`src/rtl/blur_out_packer.sv`:
```
// Packs the blurred 8-bit pixel stream into 32-bit words tagged with sof/eol/eof and
// buffers them in a show-ahead FIFO. Optional statistics counters: `define BLUR_PACK_STATS_EN.
module blur_out_packer #(
   parameter int IMG_W      = 32,
   parameter int IMG_H      = 24,
   parameter int FIFO_DEPTH = 8
) (
   input  logic        clk,
   input  logic        rst_n,
   input  logic [7:0]  pix_in,
   input  logic        pix_vld,
   output logic [31:0] m_data,
   output logic        m_sof,
   output logic        m_eol,
   output logic        m_eof,
   output logic        m_valid,
   input  logic        m_ready,
   output logic        ovf_err,
   input  logic        clr_err,
   output logic        frame_done
`ifdef BLUR_PACK_STATS_EN
   ,
   output logic [15:0] frame_cnt,
   output logic [15:0] drop_cnt
`endif
);

   localparam int WPL = IMG_W / 4;
   localparam int CW  = (WPL > 1) ? $clog2(WPL) : 1;
   localparam int RW  = (IMG_H > 1) ? $clog2(IMG_H) : 1;
   localparam int AW  = $clog2(FIFO_DEPTH);
   localparam int EW  = 35;  // {sof, eol, eof, data[31:0]}

   logic [1:0]    lane_q, lane_d;
   logic [23:0]   pack_q, pack_d;
   logic [CW-1:0] word_col_q, word_col_d;
   logic [RW-1:0] row_q, row_d;
   logic [AW:0]   wr_ptr_q, wr_ptr_d, rd_ptr_q, rd_ptr_d;
   logic [EW-1:0] mem_q [FIFO_DEPTH];
   logic [EW-1:0] mem_d [FIFO_DEPTH];
   logic          ovf_q, ovf_d;
   logic          frame_done_q, frame_done_d;

   logic          push_req, push_ok, pop, drop, empty, full;
   logic          sof, eol, eof;
   logic [EW-1:0] head;

   assign empty = (wr_ptr_q == rd_ptr_q);
   assign full  = (wr_ptr_q[AW-1:0] == rd_ptr_q[AW-1:0]) && (wr_ptr_q[AW] != rd_ptr_q[AW]);
   assign head  = mem_q[rd_ptr_q[AW-1:0]];

   assign push_req = pix_vld && (lane_q == 2'd3);
   assign pop      = !empty && m_ready;
   // A full FIFO still accepts a word when the head leaves in the same cycle.
   assign push_ok  = push_req && (!full || pop);
   assign drop     = push_req && full && !pop;

   assign sof = (word_col_q == '0) && (row_q == '0);
   assign eol = (word_col_q == CW'(WPL - 1));
   assign eof = eol && (row_q == RW'(IMG_H - 1));

   always_comb begin
      lane_d     = lane_q;
      pack_d     = pack_q;
      word_col_d = word_col_q;
      row_d      = row_q;
      wr_ptr_d   = wr_ptr_q;
      rd_ptr_d   = rd_ptr_q;
      mem_d      = mem_q;
      if (pix_vld) begin
         lane_d = lane_q + 2'd1;
         case (lane_q)
            2'd0:    pack_d[7:0]   = pix_in;
            2'd1:    pack_d[15:8]  = pix_in;
            2'd2:    pack_d[23:16] = pix_in;
            default: pack_d        = pack_q;
         endcase
      end
      // Position advances on every completed word, dropped or not, to keep alignment.
      if (push_req) begin
         if (eol) begin
            word_col_d = '0;
            row_d      = eof ? '0 : row_q + RW'(1);
         end else begin
            word_col_d = word_col_q + CW'(1);
         end
      end
      if (push_ok) begin
         mem_d[wr_ptr_q[AW-1:0]] = {sof, eol, eof, pix_in, pack_q};
         wr_ptr_d = wr_ptr_q + (AW+1)'(1);
      end
      if (pop) rd_ptr_d = rd_ptr_q + (AW+1)'(1);
      ovf_d        = drop | (ovf_q & ~clr_err);
      frame_done_d = pop && head[32];
   end

   always_ff @(posedge clk or negedge rst_n) begin
      if (!rst_n) begin
         lane_q       <= '0;
         pack_q       <= '0;
         word_col_q   <= '0;
         row_q        <= '0;
         wr_ptr_q     <= '0;
         rd_ptr_q     <= '0;
         ovf_q        <= 1'b0;
         frame_done_q <= 1'b0;
         for (int i = 0; i < FIFO_DEPTH; i++) mem_q[i] <= '0;
      end else begin
         lane_q       <= lane_d;
         pack_q       <= pack_d;
         word_col_q   <= word_col_d;
         row_q        <= row_d;
         wr_ptr_q     <= wr_ptr_d;
         rd_ptr_q     <= rd_ptr_d;
         ovf_q        <= ovf_d;
         frame_done_q <= frame_done_d;
         for (int i = 0; i < FIFO_DEPTH; i++) mem_q[i] <= mem_d[i];
      end
   end

   // Head fields read as zero whenever nothing is queued.
   assign m_valid    = !empty;
   assign m_data     = empty ? 32'd0 : head[31:0];
   assign m_sof      = !empty && head[34];
   assign m_eol      = !empty && head[33];
   assign m_eof      = !empty && head[32];
   assign ovf_err    = ovf_q;
   assign frame_done = frame_done_q;

`ifdef BLUR_PACK_STATS_EN
   logic [15:0] frame_cnt_q, frame_cnt_d, drop_cnt_q, drop_cnt_d;

   always_comb begin
      frame_cnt_d = frame_cnt_q + 16'(frame_done_q);
      if (clr_err)
         drop_cnt_d = 16'(drop);
      else if (drop && drop_cnt_q != 16'hFFFF)
         drop_cnt_d = drop_cnt_q + 16'd1;
      else
         drop_cnt_d = drop_cnt_q;
   end

   always_ff @(posedge clk or negedge rst_n) begin
      if (!rst_n) begin
         frame_cnt_q <= '0;
         drop_cnt_q  <= '0;
      end else begin
         frame_cnt_q <= frame_cnt_d;
         drop_cnt_q  <= drop_cnt_d;
      end
   end

   assign frame_cnt = frame_cnt_q;
   assign drop_cnt  = drop_cnt_q;
`endif

endmodule
```
`config.mk`:
```
export PLATFORM = ihp-sg13g2
export DESIGN_NAME = blur_out_packer
export DESIGN_NICKNAME = d
export VERILOG_FILES = /design/src/rtl/blur_out_packer.sv
export SDC_FILE = /design/constraint.sdc
export NUM_CORES = 1
export LEC_CHECK = 0
export BUFFER_PORTS_ARGS = -buffer_cell sg13g2_buf_2
export CORE_MARGIN = 22
export CORE_UTILIZATION = 35
export CTS_CLUSTER_SIZE = 6
export DETAILED_ROUTE_END_ITERATION = 8
export GPL_TIMING_DRIVEN = 0
export PLACE_DENSITY = 0.62
export SLEW_MARGIN = 0
export SYNTH_ARGS = -nofsm -noshare
export SYNTH_HDL_FRONTEND = slang
export SYNTH_SLANG_ARGS = --single-unit
```
`constraint.sdc`:
```
create_clock -name clk -period 1.8 [get_ports clk]
set_input_delay 0.36 -clock clk [delete_from_list [all_inputs] [get_ports clk]]
set_output_delay 0.36 -clock clk [all_outputs]
set_load 0.02 [all_outputs]
```
==> results of run 1 <==
## cells by family after synthesis
family / Yosys count / synth area share (%)
and+or+nand+nor: 437 / 11.8
xor gates and xnor gates: 18 / 0.732
buffers and inverters: 330 / 13.1
AOI/OAI and AO/OA: 616 / 21.2
DFF: 324 / 44.5
muxes: 94 / 8.69
## final cells by class
class                      instances  area share (%)
sequential                       324            36.5
clock buffer                      65            6.77
multi-input combinational       1165            35.5
inverter                          59           0.755
timing repair buffer             339            9.80
buffer                           268            10.7
## routing by layer
metal	global-route usage [%]	share of wire [%]	routed length, µm
Metal5	0.502	1.8	2000
Metal3	19.4	49	55000
Metal4	0.931	6.4	7190
Metal2	22.8	43	48100
## worst max-delay path, delay by kind of cell (launching register included)
| kind | cells | cell delay, ns |
|---|---|---|
| AND/OR/NAND/NOR | 1 | 0.08 |
| multiplexers | 1 | 0.24 |
| buffers and inverters | 7 | 0.59 |
| flip-flops | 1 | 0.18 |
| AO/OA/AOI/OAI | 1 | 0.12 |
## power by group through the flow
stage               clock network, mW  registers (mW)  logic [mW]
floorplan                           0            14.4        11.3
global placement                    0            14.9        15.9
detailed placement                  0            14.9        17.7
CTS                              7.72            14.8        20.3
global route                     8.01            15.0        22.1
finish                           7.77            14.8        21.5
## repair_timing
item / in CTS / in global routing
endpoints found under the setup margin: 306 / 237
setup buffers: 30 / 9
pin swaps: 27 / 32
gates resized for setup: 264 / 81
endpoints found under the hold margin: 0 / 0
cloned: 0 / 0
## state kept, by name, indices dropped and copies added, names as in the netlist
name	cells
row_q	5
lane_q	2
ovf_err	1
rd_ptr_q	4
frame_done	1
word_col_q	3
mem_q	280
pack_q	24
wr_ptr_q	4
## worst max path at each step
stage | endpoint | slack, ns
after floorplan | m_data[8] | 0.40
after global placement | mem_q[44] | -3.01
after detailed placement | m_eol | -0.96
after CTS | m_data[28] | -0.12
after global routing | m_data[31] | -0.19
final | m_data[31] | -0.07
## Yosys cell counts
cell type        number  area [µm²]
sg13g2_inv_2          1        7.26
sg13g2_nand2_2        4        43.5
sg13g2_buf_1         85         617
sg13g2_xnor2_1       15         218
sg13g2_nor3_1        54         490
sg13g2_a21o_2         3        43.5
sg13g2_o21ai_1       98         889
sg13g2_mux2_1        24         435
sg13g2_nand4_1      149        1620
sg13g2_or2_1          3        27.2
sg13g2_and3_2         1        12.7
sg13g2_and4_1         2        29.0
sg13g2_inv_1         57         310
sg13g2_nor4_1         6        65.3
sg13g2_nor2b_1       21         191
sg13g2_nand2b_1      48         435
sg13g2_and3_1         2        25.4
sg13g2_buf_4         36         523
sg13g2_mux4_1        70        2670
sg13g2_a21o_1       234        2970
sg13g2_nand3b_1       1        12.7
sg13g2_nand3_1       95         862
sg13g2_buf_16        32        1450
sg13g2_nor2_1         4        29.0
sg13g2_a22oi_1       16         174
sg13g2_inv_4          1        10.9
sg13g2_xor2_1         3        43.5
sg13g2_nor2_2         2        21.8
sg13g2_a21oi_1       62         562
sg13g2_nand2_1       40         290
sg13g2_buf_2         71         644
sg13g2_a21oi_2      203        2950
sg13g2_nor2b_2        2        25.4
sg13g2_buf_8         47        1110
sg13g2_dfrbpq_1     324       15900
sg13g2_and2_1         3        27.2
## stage by stage
stage	TNS [ns]	power, mW
after floorplan	0	25.7
after global placement	-902.74	30.8
after detailed placement	-169.78	32.6
after CTS	-2.77	42.8
after global routing	-4.69	45.1
final	-1.13	44.1
==> results, run 1 <==
- The flow ran to the end, but the final reports show violations.
- The checks that failed: negative setup slack.
- The worst register-to-register path begins at lane_q[1].
- The number of max-fanout violations in the final report is 0.
- Clock tree synthesis selected as its root buffer the cell sg13g2_buf_16.
- The number of distinct standard cells referenced by the synthesized netlist is 36.
- The detailed-route wire length is 112,000 µm.
- The layout filler cell count is 5,846.
- In the finished design, the share of the clock period the worst path needs comes to 104%.
- The classification of the worst-slack hold path is primary input to register.
- The routed design could run at a clock period as short as 1.87 ns.
- The number of nets at the end of the flow is 2,233.
- The top-level port count is 51.
- For this design the total switching power over the nets is 14.8 mW.
- The pin count of the biggest net entering global routing is 9.
- Registers take 0.0159 mm².
- The instance area after placement is 0.0380 mm².
- Hold is met by 0.219 ns.
- For this floorplan the total number of well-tap instances is 0.
- Global routing consumed, over all layers together, 10.8% of the routing resources.
- The final count of hold timing violations is 0.
- The wire length of the first global-routing pass is 155,000 µm.
- The core area is 0.101 mm².
- The cell count after synthesis came out at 1,819.
- The worst hold path cell count is 2.
- IR analysis of the VDD net gives a maximum drop of 0.0282 V.
- From synthesis to final layout, the design area changed by 21.9%.
- The post-layout instance count excluding filler cells is 2,220.
- In this run the power density over the cells is 1010 mW/mm².
- The max-cap check violation count is 0.
- The post-detailed-route via-to-cell ratio is 7.72.
- The number of sinks driven by the clock tree is 324.
- The floorplan has 84 rows.
- The average routed wire per standard cell is 50.6 µm.
- The highest-delay cell along the critical path is sg13g2_mux4_1.
- STA classifies the critical path endpoint as an output port.
- The normalized max-slew margin is 79.7%.
- Summing over every cut layer, the via total after detailed routing is 17,100.
- At the later pin of the worst-skew pair, clock insertion delay measures 0.29 ns.
- The library cell used most frequently in the layout, excluding fill and tap cells, is sg13g2_dfrbpq_1.
- The number of levels in the clock H-tree is 3.
- The worst setup path is launched from a register.
- For the worst flop-to-flop path, the logic depth is 11.
- Synthesis inferred 324 register bits.
- Input and output buffers added on the ports amount to 40.
- Across all register-to-register paths, the minimum setup slack is 0.03 ns.
- Global routing finished with a remaining overflow of 0.
- The signal on the critical path passes through buf_8, buf_16, buf_16, buf_16, buf_16, buf_4, mux4_1, nand2_2, a21oi_2, buf_8.
- In this run the worst path has a maximum fanout of 8.
- The maximum cell stage delay along the critical path is 0.24 ns.
- In the layout the commonest cells are sg13g2_dfrbpq_1, sg13g2_buf_1, sg13g2_a21oi_2, sg13g2_a21o_1, sg13g2_nand4_1.
- The number of design rule violations left after detail routing is 0.
- Of the total power, the clock network draws 17.6%.
- For the pin with the worst max-slew slack, the measured transition is 0.508 ns.
- The critical path in this run is classified as register to output port.
- The arrival time of the worst setup path is 1.51 ns.
- Counting tap cells, the placed design contains a total of 2,120 instances.
- The worst hold path terminates at lane_q[0].
- The TritonCTS clock tree is done.
- Per report_power, the combinational group accounts for 48.7% of the total.
- The fraction of the core area covered by cells at the end of the flow is 42.9%.
- Derived from the worst setup path, the maximum achievable clock frequency is 0.534 GHz.
- The floorplan die area is 0.132 mm².
- The starting utilization of the core area is 35.2%.
- The height of the die is 363 µm.
- Summed over all cells, the static leakage comes to 4020 nW.
- The beginning of the critical path is rd_ptr_q[0].
- The via count of the first global-routing pass is 17,600.
- The worst hold path begins at pix_vld.
- For this run, the number of Yosys warnings is 1.
- The mean instance size in the synthesized netlist is 19.6 µm².
- Routability-driven placement finished with a final weighted congestion of 0.555.
- The max-slew violation total from the final report came to 0.
- The net count after synthesis is 1,832.
- In this run the deepest clock path goes through 3 buffers.
- The clock transition at the registers of the reported paths is 0.03 ns.
- The clock buffer count from CTS is 63.
- The combined area of the multi-input logic cells is 0.0154 mm².
- In this run the remaining antenna-violating nets after routing total 0.
- The clock arrives with 0.00965 ns of skew.
- The summed instance area of the synthesized netlist is 0.0357 mm².
- The number of antenna violations at the first check in global routing was 0.
- Setup violations remaining at the end of the flow were counted as 27.
- The share of layout cells above drive strength 1 is 30.7%.
- Setup repair after global routing could not meet its margin everywhere.
- Before CTS, the worst setup slack after placement is -0.955 ns.
- The HPWL after detailed placement is 89,700 µm.
- The internal portion of the total power is 29.3 mW.
- Net switching is 33.6% of the power.
- 0 antenna diodes ended up in the layout.
- The cell that appears most often on the critical path is sg13g2_buf_16.
- The post-synthesis sequential area ratio is 44.5%.
- Once routing completed, OpenROAD measured the worst setup slack at -0.0736 ns.
- The required time reported for the critical path endpoint is 1.44 ns.
- The detailed router finished its first iteration with 1,315 violations.
- In this run the horizontal extent of the chip is 363 µm.
- The reg-to-reg endpoint is mem_q[94].
- The number of iterations in the first detailed-routing pass is 5.
- The count of hold buffers inserted by post-cts repair is 0.
- The area of all placed cells without fillers is 0.0435 mm².
- Sequential cells account for 33.6% of the total power.
Power figures use the tool's default switching activity.
==> run 2: changes to the inputs <==
--- a/constraint.sdc
+++ b/constraint.sdc
@@ -3,2 +3,2 @@
 set_output_delay 0.36 -clock clk [all_outputs]
-set_load 0.02 [all_outputs]
+set_load 0.005 [all_outputs]
==> results, run 2 (synthesis results as in run 1) <==
- At the pin with the least slew margin, the transition time is 0.501 ns.
- Max-cap violations in this run came to 0.
- The standby leakage power is 4030 nW.
- For the final database, setup skew stands at 0.00876 ns.
- In the final layout, the registers with the most flip-flops are mem_q x280, pack_q x24, row_q x5.
- The leading cell type in the layout, fill and taps excluded is sg13g2_dfrbpq_1.
- The core area is 0.101 mm².
- The post-place setup slack is -0.931 ns.
- The longest clock path from root to sink contains 3 buffers.
- Data on the critical path is required at its endpoint by 1.44 ns.
- In the final design database the tool counted 2,231 nets.
- Pin placement for this block handled 51 I/O pins.
- The tree is rooted in a sg13g2_buf_16.
- Tap insertion was completed with 0 tapcells.
- The worst setup path endpoint is m_data[23].
- Setup slack on the critical path of the routed design comes to -0.0892 ns.
- The TritonCTS clock tree is done.
- Entering global routing, the biggest net connects 9 pins.
- After detailed routing, the average wire length per cell comes to 50.5 µm.
- The wire length of the first global-routing pass is 155,000 µm.
- Together, buffers and inverters on the worst path number 6.
- Once detail routing completed, the nets flagged for antenna violations numbered 0.
- The total setup violations reported at the end of the flow is 19.
- Summed over all nets, the half-perimeter wirelength after detailed placement is 89,700 µm.
- The max-slew violation total from the final report was 0.
- The number of max-fanout violations in the final report is 0.
- The kind of launch point of the worst setup path is a register.
- Setup repair after global routing could not meet its margin everywhere.
- The time the worst path needs with I/O delays and setup is 1.89 ns.
- Buffers inserted during clock tree synthesis total 63.
- The first detailed-routing pass ran for 5 iterations.
- The post-layout instance count excluding filler cells is 2,218.
- In the routed design, unresolved DRC markers number 0.
- The clock latency of the later-clocked register in the worst-skew pair is 0.29 ns.
- For this design, the slowest cell found on the critical path is sg13g2_dfrbpq_2.
- Relative to the synthesized area, the layout overhead comes to 20.4%.
- After the first detailed-routing iteration, the DRC count stood at 1,260.
- The number of cells after detailed placement is 2,120.
- The via count of the first global-routing pass was 17,600.
- The maximum cell stage delay along the critical path is 0.23 ns.
- Timing would allow up to 0.529 GHz.
- The post-detailed-route via-to-cell ratio is 7.70.
- The finished cells cover 0.0430 mm².
- The total power per unit cell area is 992 mW/mm².
- The final count of hold timing violations is 0.
- The clock tree synthesis step divided the H-tree into 3 levels.
- The worst setup path is captured at an output port.
- After global routing the overflow that remains totals 0.
- The number of antenna diodes is 0.
- The signal on the critical path passes through buf_16, buf_16, buf_16, buf_16, buf_4, mux4_1, nand2_2, a21oi_2, buf_2.
- The normalized max-slew margin is 80.0%.
- Counting buffers and inverters, the worst setup path is 9 cells deep.
- In this run the critical register-to-register path is captured at mem_q[9].
- The critical path in this run is classified as register to output port.
- The die span in x is 363 µm.
- The number of sinks driven by the clock tree is 324.
- The detailed-route wire length is 112,000 µm.
- The top cell family by delay on the critical path is buffers and inverters.
- The arrival time of the worst setup path is 1.53 ns.
- The checks that failed: negative setup slack.
- The classification of the worst-slack hold path is primary input to register.
- Summing all placed instances gives a cell area of 0.0380 mm².
- The congestion estimate from routability-driven global placement came to 0.555.
- The library cells used most frequently in the layout, excluding fill and tap cells, are sg13g2_dfrbpq_1, sg13g2_buf_1, sg13g2_a21oi_2, sg13g2_a21o_1, sg13g2_buf_2.
- In this run the tool buffered the top-level ports with 40 buffer cells.
- For this configuration, the core starts out at a cell density of 35.2%.
- The total power consumption of the routed design is 42.6 mW.
- The flow ran to the end, but the final reports show violations.
- Of the cells placed in the final design, the portion with a size suffix greater than 1 is 30.7%.
- The worst ir drop on vdd is 0.0283 V.
- The number of antenna violations at the first check in global routing is 0.
- The launch point of the worst reg-to-reg path is wr_ptr_q[0].
- The maximum fanout encountered on the critical timing path is 7.
- The most numerous cell type found on the critical path is sg13g2_buf_16.
- The die covers 0.132 mm².
- Of the available clock period, the critical path in the final layout requires 105%.
- Summing over every cut layer, the via total after detailed routing is 17,100.
- Counting flops per register, the top entry is mem_q.
- In this run the core area contains 84 standard-cell rows.
- The register with the most flip-flops in the layout has 280 of them.
- For this run, the total global-route usage over all layers was measured as 10.8%.
- The beginning of the critical path is rd_ptr_q[0].
- The height of the die is 363 µm.
- The worst register-to-register path has a depth of 8.
- The setup slack of the worst register-to-register path is 0.03 ns.
- Clock-pin slew was measured on the worst setup and hold paths at 0.03 ns.
==> run 2: final cells by class <==
class | count | area, µm²
inverters | 59 | 328
repair buffers | 337 | 3730
flip-flops and latches | 324 | 15900
fillers | 5918 | 58400
clock buffers | 65 | 2950
multi-input cells | 1165 | 15400
plain buffers | 268 | 4660
==> run 2: layer usage <==
metal	routed length [µm]	vias up	GRT usage, %
Metal1	-	7750	-
Metal3	54900	879	19.2
Metal2	48200	8379	22.7
Metal4	6930	78	0.934
Metal5	2160	-	0.661
==> run 2: worst min path at each step <==
stage | start | to | slack (ns) | cells after the start
floorplan | rd_ptr_q[3] | rd_ptr_q[3] | 0.27 | 1
global placement | rd_ptr_q[3] | rd_ptr_q[3] | 0.28 | 1
detailed placement | rd_ptr_q[3] | rd_ptr_q[3] | 0.28 | 1
CTS | pix_vld | lane_q[0] | 0.18 | 2
global route | pix_vld | lane_q[0] | 0.17 | 2
finish | pix_vld | lane_q[0] | 0.22 | 2
==> run 2: report_power, final <==
group / switching [mW] / internal, mW
Sequential: 1.07 / 13.8
Clock: 2.53 / 5.24
Combinational: 10.7 / 9.34
Total: 14.3 / 28.3
==> run 2: repair_timing <==
item / CTS / global route
pin swaps: 26 / 29
hold buffers: 0 / 0
setup buffers: 25 / 12
setup endpoints to repair: 306 / 227
resized for setup: 239 / 65
==> run 2: through the flow <==
step                      hold slack (ns)  setup TNS [ns]  utilization (%)
after floorplan                     0.266               0                -
after global placement              0.280         -902.50             35.6
after detailed placement            0.283         -168.96             37.5
after CTS                           0.178           -1.90             42.0
after global routing                0.166           -4.21             42.4
final                               0.221          -0.470             42.4
==> run 3: changes to the inputs <==
CTS_BUF_LIST = sg13g2_buf_8   (was default)
==> results, run 3 (synthesis results as in run 1) <==
- The core area is 0.101 mm².
- The number of levels in the clock H-tree is 3.
- The flow ran to the end, but the final reports show violations.
- The largest registers in the layout are mem_q x280, pack_q x24, row_q x5.
- The wire length of the first global-routing pass is 155,000 µm.
- The library cell used most frequently in the layout, excluding fill and tap cells, is sg13g2_dfrbpq_1.
- The via total after detailed routing is 17,200.
- The pin count of the biggest net entering global routing is 9.
- The worst register-to-register path ends at mem_q[142].
- The total track usage is 10.8%.
- The design received a total of 0 well taps at floorplan.
- The worst setup path is captured at an output port.
- The maximum fanout encountered on the critical timing path is 8.
- The number of nets at the end of the flow is 2,233.
- The later pin in the worst-skew pair is clocked with a latency of 0.32 ns.
- The clock arrives with 0.0112 ns of skew.
- The top-level port count is 51.
- Counting the buffers created by CTS gives 63.
- The final count of hold timing violations was 0.
- The highest clock rate is 0.517 GHz.
- The clock transition at the registers of the reported paths is 0.03 ns.
- The length of routed wiring on Metal2 is 47,900 µm.
- The flip-flop count of the largest register after layout is 280.
- The worst hold path cell count is 2.
- For this run, the detailed router's first-pass iteration total came to 5.
- The launch point of the worst reg-to-reg path is wr_ptr_q[2].
- The beginning of the critical path is rd_ptr_q[0].
- The starting utilization of the core area is 35.2%.
- The average routed wire per standard cell is 50.3 µm.
- The Metal3 wire length is 54,900 µm.
- The tree is rooted in a sg13g2_buf_8.
- The largest register by flop count is mem_q.
- The arrival time of the worst setup path is 1.57 ns.
- The worst setup path is of the register to output port kind.
- IR analysis of the VDD net gives a maximum drop of 0.0282 V.
- The TritonCTS clock tree is done.
- The total number of placement rows is 84.
- The kind of launch point of the worst setup path is a register.
- The repair_antennas step left the layout with diodes totalling 0.
- The analysis attributes to cell leakage a power of 4070 nW.
- After detailed routing, the number of remaining DRC violations is 0.
- The number of hold buffers added after CTS was 0.
- In this run the worst setup path terminates at m_data[23].
- In this run the tightest slew margin relative to its limit is 79.6%.
- The total power per unit cell area is 952 mW/mm².
- No sink is reached through more buffers than the 3 on the longest clock path.
- The die span in x is 363 µm.
- The required time reported for the critical path endpoint is 1.44 ns.
- Once layout is complete, the cells apart from fillers number 2,220.
- The number of max-fanout violations in the final report is 0.
- During placement, the flow inserted port buffers numbering 40.
- The number of placed instances, taps included, is 2,120.
- The max-cap check violation count is 0.
- The detailed placement HPWL is 89,700 µm.
- Counting cells, the worst reg-to-reg path comes to 14.
- The max-slew violation total from the final report is 0.
- The area growth from synthesis to layout is 16.9%.
- The top cell types in the final layout, fill and taps aside, are sg13g2_dfrbpq_1, sg13g2_buf_1, sg13g2_a21oi_2, sg13g2_a21o_1, sg13g2_nand4_1.
- The floorplan step defined a die boundary enclosing 0.132 mm².
- The routed design has 112,000 µm of wire.
- The min-delay analysis places its worst path in the category primary input to register.
- Using the TritonRoute via totals, the vias-per-cell ratio works out to 7.74.
- The wire length on Metal4 is 6710 µm.
- After layout, the worst setup slack is -0.134 ns.
- The final period utilization is 107%.
- The die is 363 µm tall.
- Setup repair after global routing could not meet its margin everywhere.
- The final reports fail on negative setup slack.
- The share of layout cells above drive strength 1 is 30.6%.
- The instance area after placement is 0.0380 mm².
- The setup slack of the worst register-to-register path is -0.02 ns.
- The worst path in the final design needs a cycle of 1.93 ns, including I/O delays and setup.
- In this run the most critical hold path is launched from pix_vld.
- The number of DRC violations after detailed-routing iteration 0 is 1,236.
- The worst-margin pin slew is 0.513 ns.
- The tree built by TritonCTS fans out to 324 sinks.
- After global routing the overflow that remains totals 0.
- The via count of the first global-routing pass is 17,600.
- The number of antenna violations at the first check in global routing is 0.
- The total setup violations reported at the end of the flow is 40.
- The weighted congestion reported at the end of routability-driven placement is 0.555.
- The area of all placed cells without fillers is 0.0417 mm².
- Once detail routing completed, the nets flagged for antenna violations numbered 0.
==> run 3: changes by cell type in the layout (fill, tap and decap cells not counted) <==
cell,delta
sg13g2_and4_1,+1
sg13g2_and4_2,-1
sg13g2_buf_1,+4
sg13g2_buf_16,-63
sg13g2_buf_2,-17
sg13g2_buf_4,+12
sg13g2_buf_8,+66
sg13g2_nand2_1,-1
sg13g2_nand2_2,+1
==> run 3: final cells by class <==
cell class                      count  area, µm²
Fill cell                        6020      59600
Sequential cell                   324      15900
Multi-Input combinational cell   1165      15400
Buffer                            269       4680
Timing Repair Buffer              338       3860
Clock buffer                       65       1530
Inverter                           59        328
==> run 3: worst min path at each step <==
| stage | slack, ns | endpoint |
|---|---|---|
| after floorplan | 0.27 | rd_ptr_q[3] |
| after global placement | 0.28 | rd_ptr_q[3] |
| after detailed placement | 0.28 | rd_ptr_q[3] |
| after CTS | 0.15 | lane_q[0] |
| after global routing | 0.13 | lane_q[0] |
| final | 0.19 | lane_q[0] |
==> run 3: routing by layer <==
layer | share of wire (%) | track usage (%)
Metal2 | 43 | 22.4
Metal3 | 49 | 19.3
Metal5 | 1.9 | 0.623
Metal4 | 6.0 | 1.03
==> run 3: power breakdown <==
part | total [mW] | switching (mW) | internal, mW
Combinational | 20.2 | 10.7 | 9.51
Clock | 4.71 | 2.06 | 2.65
Sequential | 14.8 | 1.06 | 13.8
==> run 3: timing repair <==
action | 4_1_cts | 5_1_grt
resized for setup | 237 | 83
setup buffers | 25 | 14
pin swaps | 27 | 18
setup endpoints to repair | 306 | 243
==> run 3: through the flow <==
step                power, mW  hold WS, ns  util, %  TNS (ns)  setup WS (ns)
finish                   39.7        0.188     41.2     -1.66         -0.134
global route             40.7        0.130     41.2     -8.04         -0.221
CTS                      38.5        0.152     40.6     -3.06         -0.138
detailed placement       32.2        0.283     37.5   -168.96         -0.931
global placement         30.4        0.280     35.6   -902.50          -3.01
floorplan                25.3        0.266        -         0          0.468
==> run 3: worst max-delay path, cell delays in order (launching register included) <==
cell and delay (ns):
sg13g2_dfrbpq_2 0.23, sg13g2_buf_16 0.10, sg13g2_buf_16 0.09, sg13g2_buf_16 0.08
sg13g2_buf_16 0.08, sg13g2_buf_1 0.09, sg13g2_mux4_1 0.22, sg13g2_nand2_2 0.06
sg13g2_a21oi_2 0.16, sg13g2_buf_2 0.13
